File: src/rtl/sync_fifo_cfg.sv
// sync_fifo_cfg: single-clock FIFO with arbitrary depth (>= 2), programmable
// almost-full/almost-empty thresholds, an occupancy count, overflow/underflow
// pulses and a selectable standard or first-word-fall-through read port.
module sync_fifo_cfg #(
    parameter int DATA_WIDTH = 8,
    parameter int FIFO_DEPTH = 8,
    parameter int AF_LEVEL   = FIFO_DEPTH - 2,
    parameter int AE_LEVEL   = 1,
    parameter int FWFT       = 0,
    parameter int CNT_WIDTH  = $clog2(FIFO_DEPTH + 1)
) (
    input  logic                  clk,
    input  logic                  rst,
    input  logic                  winc,
    input  logic [DATA_WIDTH-1:0] wdata,
    input  logic                  rinc,
    output logic [DATA_WIDTH-1:0] rdata,
    output logic                  rvalid,
    output logic                  full,
    output logic                  empty,
    output logic                  almost_full,
    output logic                  almost_empty,
    output logic [CNT_WIDTH-1:0]  count,
    output logic                  overflow,
    output logic                  underflow
);

    localparam int PTR_WIDTH = (FIFO_DEPTH > 2) ? $clog2(FIFO_DEPTH) : 1;
    localparam logic [PTR_WIDTH-1:0] PTR_LAST = PTR_WIDTH'(FIFO_DEPTH - 1);
    localparam logic [PTR_WIDTH-1:0] PTR_ONE  = PTR_WIDTH'(1);
    localparam logic [CNT_WIDTH-1:0] CNT_FULL = CNT_WIDTH'(FIFO_DEPTH);
    localparam logic [CNT_WIDTH-1:0] CNT_AF   = CNT_WIDTH'(AF_LEVEL);
    localparam logic [CNT_WIDTH-1:0] CNT_AE   = CNT_WIDTH'(AE_LEVEL);
    localparam logic [CNT_WIDTH-1:0] CNT_ONE  = CNT_WIDTH'(1);

    logic [DATA_WIDTH-1:0] mem_q [0:FIFO_DEPTH-1];
    logic [PTR_WIDTH-1:0]  wptr_q, wptr_d;
    logic [PTR_WIDTH-1:0]  rptr_q, rptr_d;
    logic [CNT_WIDTH-1:0]  count_q, count_d;
    logic                  overflow_q, underflow_q;
    logic                  wr_acc, rd_acc;

    // Flags are pure decodes of the count register, so they only move after an edge.
    assign full         = (count_q == CNT_FULL);
    assign empty        = (count_q == '0);
    assign almost_full  = (count_q >= CNT_AF);
    assign almost_empty = (count_q <= CNT_AE);
    assign count        = count_q;
    assign overflow     = overflow_q;
    assign underflow    = underflow_q;

    // Accept decisions and next pointer/count values; pointers wrap by compare
    // so non-power-of-two depths work.
    always_comb begin
        wr_acc  = winc & ~full;
        rd_acc  = rinc & ~empty;
        wptr_d  = wptr_q;
        rptr_d  = rptr_q;
        count_d = count_q;
        if (wr_acc) begin
            wptr_d = (wptr_q == PTR_LAST) ? '0 : wptr_q + PTR_ONE;
        end
        if (rd_acc) begin
            rptr_d = (rptr_q == PTR_LAST) ? '0 : rptr_q + PTR_ONE;
        end
        case ({wr_acc, rd_acc})
            2'b10:   count_d = count_q + CNT_ONE;
            2'b01:   count_d = count_q - CNT_ONE;
            default: count_d = count_q;
        endcase
    end

    // Storage array; deliberately not reset, writes are blocked during reset.
    always_ff @(posedge clk) begin
        if (!rst && wr_acc) begin
            mem_q[wptr_q] <= wdata;
        end
    end

    // Pointer, count and protocol-violation pulse registers.
    always_ff @(posedge clk) begin
        if (rst) begin
            wptr_q      <= '0;
            rptr_q      <= '0;
            count_q     <= '0;
            overflow_q  <= 1'b0;
            underflow_q <= 1'b0;
        end else begin
            wptr_q      <= wptr_d;
            rptr_q      <= rptr_d;
            count_q     <= count_d;
            overflow_q  <= winc & full;
            underflow_q <= rinc & empty;
        end
    end

    generate
        if (FWFT == 0) begin : g_std
            logic [DATA_WIDTH-1:0] rdata_q;
            logic                  rvalid_q;

            // Registered read port: data loads on an accepted pop and holds otherwise.
            always_ff @(posedge clk) begin
                if (rst) begin
                    rdata_q  <= '0;
                    rvalid_q <= 1'b0;
                end else begin
                    rvalid_q <= rd_acc;
                    if (rd_acc) begin
                        rdata_q <= mem_q[rptr_q];
                    end
                end
            end

            assign rdata  = rdata_q;
            assign rvalid = rvalid_q;
        end else begin : g_fwft
            // Head word is presented directly; rinc acknowledges it.
            assign rdata  = mem_q[rptr_q];
            assign rvalid = ~empty;
        end
    endgenerate

endmodule

File: config.mk
export PLATFORM = ihp-sg13g2
export DESIGN_NAME = sync_fifo_cfg
export DESIGN_NICKNAME = d
export VERILOG_FILES = /design/src/rtl/sync_fifo_cfg.sv
export SDC_FILE = /design/constraint.sdc
export NUM_CORES = 1
export LEC_CHECK = 0
export BUFFER_PORTS_ARGS = -buffer_cell sg13g2_buf_2
export CAP_MARGIN = 20
export CORE_ASPECT_RATIO = 1.5
export CORE_MARGIN = 20
export CORE_UTILIZATION = 59
export DETAILED_ROUTE_END_ITERATION = 8
export PLACE_DENSITY = 0.82
export RECOVER_POWER = 25
export SYNTH_ARGS = -nofsm -noshare
export SYNTH_HDL_FRONTEND = slang
export SYNTH_SLANG_ARGS = --single-unit
File: constraint.sdc
create_clock -name clk -period 1.6 [get_ports clk]
set_input_delay 0.32 -clock clk [delete_from_list [all_inputs] [get_ports clk]]
set_output_delay 0.32 -clock clk [all_outputs]
set_load 0.01 [all_outputs]
==> reports/results.tsv, run 1 <==
metric	value	unit
die_h	175	um
final_area	0.00855	mm2
boundaryPins	31	
tritoncts	built	
crit_cells	4	
setup_slack	175	ps
critPathTopFamily	simple AND/OR/NAND/NOR gates	
synthSimpleGateAreaFrac	7.87	%
die_w	130	um
clk_transition_reported_paths	30	ps
startpoint	count[0]	
slowest_delay	310	ps
htree_num_levels	4	
post_drt_via_cell_ratio	5.74	
skew	2.94	ps
crit_chain	buf_1 -> or4_2 -> inv_1 -> buf_2	
drv_slew	0	
clockRootBuffer	buf_4	
postPlaceCellArea	0.00812	mm2
fanout_violations	1	
numCtsBuffers	17	
antenna_found_initial	0	
drcViolationCount	0	
path_buf_inv	3	
grt_pass1_vias	2666	
dpl.cell_count	416	
clock_sinks	85	
ant_nets	0	
clockBufferDepth	2	
worstHoldStart	rinc	
hpwl	8650	um
power	5.20	mW
period_share	89.1	%
grt_max_degree	17	
max-vdd-ir-drop	5.12	mV
synth_ff_type	dfrbpq_1	
grt-ovfl-total	0	
timing.hold.ws	178	ps
area_delta_synth_final	18.4	%
worst_r2r_path_depth	5	
setup_viol	0	
synth_warnings	1	
synth_comb_area_leader	multiplexers	
routed-via-count	2549	
fin_nets	447	
post-cts-setup-buffers	0	
p_leak	259	nW
hold_path_depth	3	
routedWlPerCell	26.7	um
detailedRoute.firstPassIterationCount	4	
period_minus_slack	1420	ps
fp.dieArea	0.0229	mm2
worst-setup-path-type	flip-flop to output port	
max-slew-margin-rel	83.8	%
gr-usage-all-layers	7.56	%
synth_xor_xnor_area_share	0.804	%
io_buffers	30	
critPathLaunchType	flip-flop	
tightest_slew	406	ps
drt_iter0_drc	105	
diodes	0	
cts_hold_buf	0	
tns	0	ps
drive_gt1_share	10.6	%
hold_class	primary input to flip-flop	
required	1280	ps
initial_core_util	60.8	%
grt_pass1_wl	18900	um
taps	0	
finalHoldViolCount	0	
p_per_area	608	mW/mm2
violations	max-fanout violations	
synth_compound_area_share	5.13	%
syn_avg_cell_area	24.6	um2
path_max_fanout	8	
synthMuxAreaShare	25.3	%
worstPathArrival	1100	ps
wirelength	11800	um
grt_setup_unrepaired	no	
netlist_area	0.00722	mm2
ys_ff_latch	85	
reg2reg_from	count[1]	
worstSkewPairLatency	330	ps
cts_resized	0	
outcome	finished with violations	
syn_inst	293	
num_rows	35	
final_cell_mix	dfrbpq_1 (85), tiehi (85), mux2_1 (67)	
fin_cells	444	
fin_util	72.0	%
synth.distinct_cells	32	
globalplace.congestion	0.531	
core	0.0119	mm2
reg2reg_slack	260	ps
cpMaxStageDelayCell	or4_2	
endpoint_kind	output port	
max_freq	702	MHz
drv_cap	0	
pre_cts_ws	223	ps
synth_seq_area_share	57.7	%
-- path summary, 6_finish.rpt --
path                               endpoint
worst max-delay path                  empty
worst min-delay path                 rvalid
worst max register to register  mem_q[1][4]
worst min register to register  mem_q[4][3]
-- tightest hold or removal path, cell delays in order --
cell and delay, ps:
buf_2 80, nand2_1 40, nor2_1 30
-- logic make-up (layout without fill, tap and decap cells) --
group,after synthesis,in the layout
AOI/OAI and AO/OA,39,39
xor gates and xnor gates,4,4
buffers and inverters,25,92
DFF,85,85
muxes,83,83
other,1,85
and+or+nand+nor,56,56
-- metal layers --
layer | wire [um] | track usage (%)
Metal2 | 6860 | 21.4
Metal3 | 4710 | 10.4
Metal4 | 270 | 0
Metal5 | 0 | 0
-- registers in the layout (all words and copies together), names as in the netlist --
name       count
count          4
mem_q         64
overflow       1
rdata          8
rptr_q         3
rvalid         1
underflow      1
wptr_q         3
-- synthesized netlist by cell type (4+ instances only) --
master / instances / share of area, %
a21oi_1: 22 / 2.8
mux4_1: 16 / 8.4
nor2b_1: 13 / 1.6
nor4_2: 4 / 1.2
mux2_1: 67 / 17
nand3_1: 4 / 0.50
nand2b_1: 4 / 0.50
buf_2: 5 / 0.63
dfrbpq_1: 85 / 58
o21ai_1: 13 / 1.6
inv_1: 5 / 0.38
buf_1: 13 / 1.3
nor2_1: 12 / 1.2
nand2_1: 4 / 0.40
-- where the power goes --
part	internal, mW	total [mW]	switching, mW
registers	3.24	3.34	0.0999
clock network	0.774	1.32	0.547
logic	0.322	0.536	0.215
total	4.34	5.20	0.861
-- final cells by class --
cell class | count | area [um2]
flip-flops and latches | 85 | 4160
fillers | 511 | 3330
multi-input cells | 182 | 2820
tie cells | 85 | 617
repair buffers | 59 | 468
clock buffers | 17 | 392
clock inverters | 11 | 59.9
inverters | 5 | 27.2
Note: power is estimated with default switching activity, not from simulation.
==> run 2: changes to the inputs <==
--- a/config.mk
+++ b/config.mk
@@ -12,7 +12,7 @@
 export CORE_UTILIZATION = 59
 export DETAILED_ROUTE_END_ITERATION = 8
 export PLACE_DENSITY = 0.82
-export RECOVER_POWER = 25
+export RECOVER_POWER = 100
 export SYNTH_ARGS = -nofsm -noshare
 export SYNTH_HDL_FRONTEND = slang
 export SYNTH_SLANG_ARGS = --single-unit
==> run 2 against run 1 <==
Compared with the run above:
- the flow still finishes with violations (max-fanout violations)
- via count increased by 2.0%
- global-route usage unchanged
- core utilization decreased by 0.38 points
- die area unchanged
- combinational power about the same
- sequential power about the same
- fmax decreased by 0.57%
- sequential cell count unchanged
- design area decreased by 0.53%
- first-iteration DRC count increased by 19%
- clock-buffer cell count unchanged
==> reports/results.tsv, run 2 (same netlist as run 1, synthesis figures left out) <==
metric	value	unit	change
ant_nets	0		unchanged
drcViolationCount	0		unchanged
drv_slew	0		unchanged
drt_iter0_drc	125		+19%
post_drt_via_cell_ratio	5.86		+2.0%
routed-via-count	2601		+2.0%
max_freq	698	MHz	-0.57%
core	0.0119	mm2	unchanged
antenna_found_initial	0		unchanged
route.metal4.wl	446	um	+65%
num_rows	35		unchanged
boundaryPins	31		unchanged
fanout_violations	1		unchanged
tns	0	ps	unchanged
tritoncts	built		
worst-setup-path-type	flip-flop to output port		
worstHoldStart	rst		
max-slew-margin-rel	86.2	%	+2.4 points
clk_transition_reported_paths	30	ps	about the same
post-cts-setup-buffers	0		unchanged
endpoint_kind	output port		
globalplace.congestion	0.531		unchanged
die_w	130	um	unchanged
numCtsBuffers	17		unchanged
pre_cts_ws	223	ps	unchanged
setup_slack	167	ps	-8.12 ps
skew	2.99	ps	+0.0499 ps
hold_class	primary input to flip-flop		
path_max_fanout	8		unchanged
largest_reg_flops	64		unchanged
grt_pass1_vias	2666		unchanged
grt_setup_unrepaired	no		
reg2reg_from	count[1]		
taps	0		unchanged
fin_nets	447		unchanged
gr-usage-all-layers	7.56	%	unchanged
setup_viol	0		unchanged
worstSkewPairLatency	330	ps	about the same
routedWlPerCell	26.6	um	-0.37%
io_buffers	30		unchanged
tightest_slew	346	ps	-60.6 ps
drive_gt1_share	8.33	%	-2.3 points
clockBufferDepth	2		unchanged
regMostFlops	mem_q		
initial_core_util	60.8	%	unchanged
max-vdd-ir-drop	5.11	mV	-0.18%
drv_cap	0		unchanged
worstPathArrival	1110	ps	about the same
wl_metal2	6670	um	-2.9%
clockRootBuffer	buf_4		
period_share	89.6	%	+0.51 points
startpoint	count[0]		
clock_sinks	85		unchanged
grt_pass1_wl	18900	um	unchanged
hpwl	8650	um	unchanged
cts_resized	0		unchanged
p_leak	260	nW	+0.42%
p_per_area	611	mW/mm2	+0.50%
grt-ovfl-total	0		unchanged
detailedRoute.firstPassIterationCount	4		unchanged
grt_max_degree	17		unchanged
die_h	175	um	unchanged
critPathLaunchType	flip-flop		
wirelength	11800	um	-0.37%
required	1280	ps	about the same
fp.dieArea	0.0229	mm2	unchanged
violations	max-fanout violations		
final_cell_mix	dfrbpq_1 (85), tiehi (85), mux2_1 (67)		
metal3_length	4680	um	-0.49%
period_minus_slack	1430	ps	+8.12 ps
cts_hold_buf	0		unchanged
area_delta_synth_final	17.8	%	
outcome	finished with violations		
diodes	0		unchanged
finalHoldViolCount	0		unchanged
htree_num_levels	4		unchanged
[run 2: cell types whose count changed in the layout (fill, tap and decap cells not counted)]
cell | before | now
nor4_2 | 4 | 1
buf_2 | 22 | 15
buf_1 | 37 | 44
nor4_1 | 0 | 3
[run 2: path summary, 6_finish.rpt]
check / slack (ps) / depth (start not counted) / end
worst max-delay path: 170 / 4 / empty
worst min-delay path: 160 / 2 / wptr_q[2]
worst max register to register: 230 / 5 / mem_q[3][4]
worst min register to register: 320 / 1 / mem_q[4][3]
[run 2: layer usage]
metal   up-vias  part of all wire, %  track usage (%)
Metal1     1360                    -                -
Metal2     1179                   57             21.4
Metal4        0                  3.8                0
Metal5        -                    0                0
Metal3       62                   40             10.4
[run 2: power by group]
group,internal [mW],total (mW),switching [mW]
clock network,0.774,1.32,0.548
registers,3.24,3.34,0.0996
logic,0.320,0.533,0.213
[run 2: final cells by class]
| class | count | area [um2] |
|---|---|---|
| repair buffers | 59 | 455 |
| clock buffers | 17 | 392 |
| multi-input cells | 182 | 2790 |
| fillers | 517 | 3370 |
| tie cells | 85 | 617 |
| inverters | 5 | 27.2 |
| flip-flops and latches | 85 | 4160 |
| clock inverters | 11 | 59.9 |
[run 2: through the flow]
| step | util, % | instances | instance area [um2] | hold WS, ps | total power [mW] |
|---|---|---|---|---|---|
| global placement | 68.4 | 416 | 8120 | 308 | 3.89 |
| finish | 71.6 | 444 | 8500 | 158 | 5.20 |
| floorplan | - | 377 | 7830 | 299 | 3.76 |
| global route | 71.6 | 444 | 8500 | 127 | 5.37 |
| detailed placement | 68.4 | 416 | 8120 | 310 | 3.91 |
| CTS | 72.2 | 444 | 8580 | 162 | 5.23 |
[run 2: worst max-delay path, stage by stage (launching register included)]
cell and delay (ps):
dfrbpq_1 190, buf_1 140, or4_2 310, inv_1 50, buf_1 90
==> run 3: changes to the inputs <==
--- a/config.mk
+++ b/config.mk
@@ -5,13 +5,14 @@
 export SDC_FILE = /design/constraint.sdc
 export NUM_CORES = 1
 export LEC_CHECK = 0
+export ABC_AREA = 1
 export BUFFER_PORTS_ARGS = -buffer_cell sg13g2_buf_2
 export CAP_MARGIN = 20
 export CORE_ASPECT_RATIO = 1.5
 export CORE_MARGIN = 20
 export CORE_UTILIZATION = 59
 export DETAILED_ROUTE_END_ITERATION = 8
-export PLACE_DENSITY = 0.82
+export PLACE_DENSITY = 0.81
 export RECOVER_POWER = 100
 export SYNTH_ARGS = -nofsm -noshare
 export SYNTH_HDL_FRONTEND = slang
==> run 3 against run 2 <==
Compared with the run above:
- register-to-register slack worse by 80 ps
- sequential power up 3%
- fmax down 0.91%
- sequential share of layout area down 0.54 points
- worst setup slack worse by 13 ps
- the flow still finishes with violations (max-fanout violations)
==> reports/results.tsv, run 3 <==
metric	value	unit	change
fanout_violations	1		unchanged
period_share	90.4	%	+0.83 points
outcome	finished with violations		
syn_avg_cell_area	16.6	um2	-33%
synth_area_leaders	dfrbpq_1 (55%), nand2_1 (9.3%), o21ai_1 (8.1%)		
htree_num_levels	4		unchanged
grt_max_degree	17		unchanged
gr-usage-all-layers	8.19	%	+0.63 points
critPathTopFamily	simple AND/OR/NAND/NOR gates		
initial_core_util	60.7	%	about the same
cts_resized	0		unchanged
endpoint_kind	flip-flop		
clockBufferDepth	2		unchanged
tritoncts	built		
diodes	0		unchanged
synth_seq_area_share	54.7	%	-3.0 points
skew	5.68	ps	+2.70 ps
detailedRoute.firstPassIterationCount	6		+2
tightest_slew	302	ps	-43.9 ps
fp.dieArea	0.0238	mm2	+4.0%
globalplace.congestion	0.498		-6.1%
worstPathArrival	1650	ps	+540 ps
final_cell_mix	nand2_1 (103), dfrbpq_1 (85), tiehi (85)		
clock_sinks	85		unchanged
max_freq	691	MHz	-0.91%
cpMaxStageDelayCell	nand4_1		
regMostFlops	mem_q		
core	0.0125	mm2	+5.6%
taps	0		unchanged
hold_class	primary input to flip-flop		
post_drt_via_cell_ratio	5.55		-5.2%
synth_ff_type	dfrbpq_1		
cts_hold_buf	0		unchanged
wirelength	13300	um	+13%
drcViolationCount	0		unchanged
crit_chain	nor2_2 -> nand3_1 -> nand2_1 -> inv_1 -> nand4_1 -> buf_1 -> o21ai_1		
ys_ff_latch	85		unchanged
routedWlPerCell	21.8	um	-18%
path_buf_inv	2		-1
slowest_delay	280	ps	-30 ps
numCtsBuffers	17		unchanged
worst-setup-path-type	flip-flop to flip-flop		
boundaryPins	31		unchanged
fin_nets	614		+37%
area_delta_synth_final	12.9	%	
p_leak	284	nW	+9.5%
drt_iter0_drc	210		+68%
hpwl	10500	um	+22%
required	1800	ps	+520 ps
synthTopCellsByCount	nand2_1 (98), dfrbpq_1 (85), o21ai_1 (68)		
yosysMostFrequentCell	nand2_1		
max-slew-margin-rel	88.0	%	+1.8 points
grt-ovfl-total	0		unchanged
synth_warnings	1		unchanged
drv_slew	0		unchanged
nFillCells	629		+22%
drv_cap	0		unchanged
synth.top_cell.area_share	54.7	%	-3.0 points
fin_cells	611		+38%
worstSkewPairLatency	340	ps	about the same
setup_viol	0		unchanged
clk_transition_reported_paths	30	ps	about the same
tns	0	ps	unchanged
p_per_area	659	mW/mm2	+7.8%
grt_pass1_wl	21300	um	+13%
layout.cells.most_common	nand2_1		
post-cts-setup-buffers	0		unchanged
synth.distinct_cells	23		-28%
syn_inst	459		+57%
path_max_fanout	8		unchanged
io_buffers	30		unchanged
critPathLaunchType	flip-flop		
die_w	133	um	+1.9%
drive_gt1_share	6.87	%	-1.5 points
num_rows	36		+2.9%
routed-via-count	3394		+30%
violations	max-fanout violations		
largest_reg_flops	64		unchanged
antenna_found_initial	0		unchanged
ant_nets	0		unchanged
max-vdd-ir-drop	9.20	mV	+80%
finalHoldViolCount	0		unchanged
die_h	179	um	+2.1%
grt_pass1_vias	3379		+27%
dpl.cell_count	583		+40%
netlist_area	0.00762	mm2	+5.5%
synth_area_leader_cell	dfrbpq_1		
grt_setup_unrepaired	no		
period_minus_slack	1450	ps	+13.2 ps
clockRootBuffer	buf_4		
## run 3: metrics by stage
| stage | power, mW | cell area [um2] | hold WS [ps] | util (%) | setup WS, ps |
|---|---|---|---|---|---|
| finish | 5.66 | 8600 | 145 | 68.6 | 154 |
| global route | 5.91 | 8600 | 134 | 68.6 | 28.5 |
| CTS | 5.72 | 8670 | 131 | 69.1 | 119 |
| detailed placement | 4.40 | 8220 | 278 | 65.5 | 160 |
| global placement | 4.35 | 8220 | 275 | 65.5 | 217 |
| floorplan | 4.06 | 8230 | 264 | - | 449 |
## run 3: worst reg2reg max path: stages (launching register included)
cell      delay [ps]
dfrbpq_1         250
nor2_2           110
nand3_1           70
nand2_1          120
inv_1            110
nand4_1          290
buf_1            230
o21ai_1          130
## run 3: per-layer routing
layer	global-route usage, %	up-vias	routed length [um]
Metal1	-	1792	-
Metal2	23.6	1529	7590
Metal3	11.0	71	5230
Metal4	0	2	508
Metal5	0	-	4
## run 3: worst paths after layout
| kind | slack (ps) | cells past startpoint | to | startpoint |
|---|---|---|---|---|
| setup / recovery | 150 | 7 | mem_q[7][6] | count[1] |
| hold / removal | 140 | 2 | underflow | rst |
| setup reg to reg | 150 | 7 | mem_q[7][6] | count[1] |
| hold reg to reg | 290 | 2 | mem_q[0][6] | mem_q[0][6] |
## run 3: cell type report
type	count	area (um2)	share of cell area [%]
multi-input combinational	320	2720	31.7
timing repair buffer	64	486	5.66
inverter	29	158	1.84
clock inverter	11	59.9	0.696
tie	85	617	7.17
clock buffer	17	392	4.56
sequential	85	4160	48.4
## run 3: power by group
part / internal (mW) / switching, mW
Sequential: 3.31 / 0.137
Clock: 0.775 / 0.549
Combinational: 0.331 / 0.561
Total: 4.42 / 1.25
## run 3: cell families (layout without fill, tap and decap cells)
logic type,after synthesis,after routing,share of synthesized area (%)
AND/OR/NAND/NOR,222,222,24.2
buffers and inverters,53,121,9.12
AO/OA/AOI/OAI,97,97,11.7
flip-flops,85,85,54.7
other,1,85,0.0953
XOR/XNOR,1,1,0.191
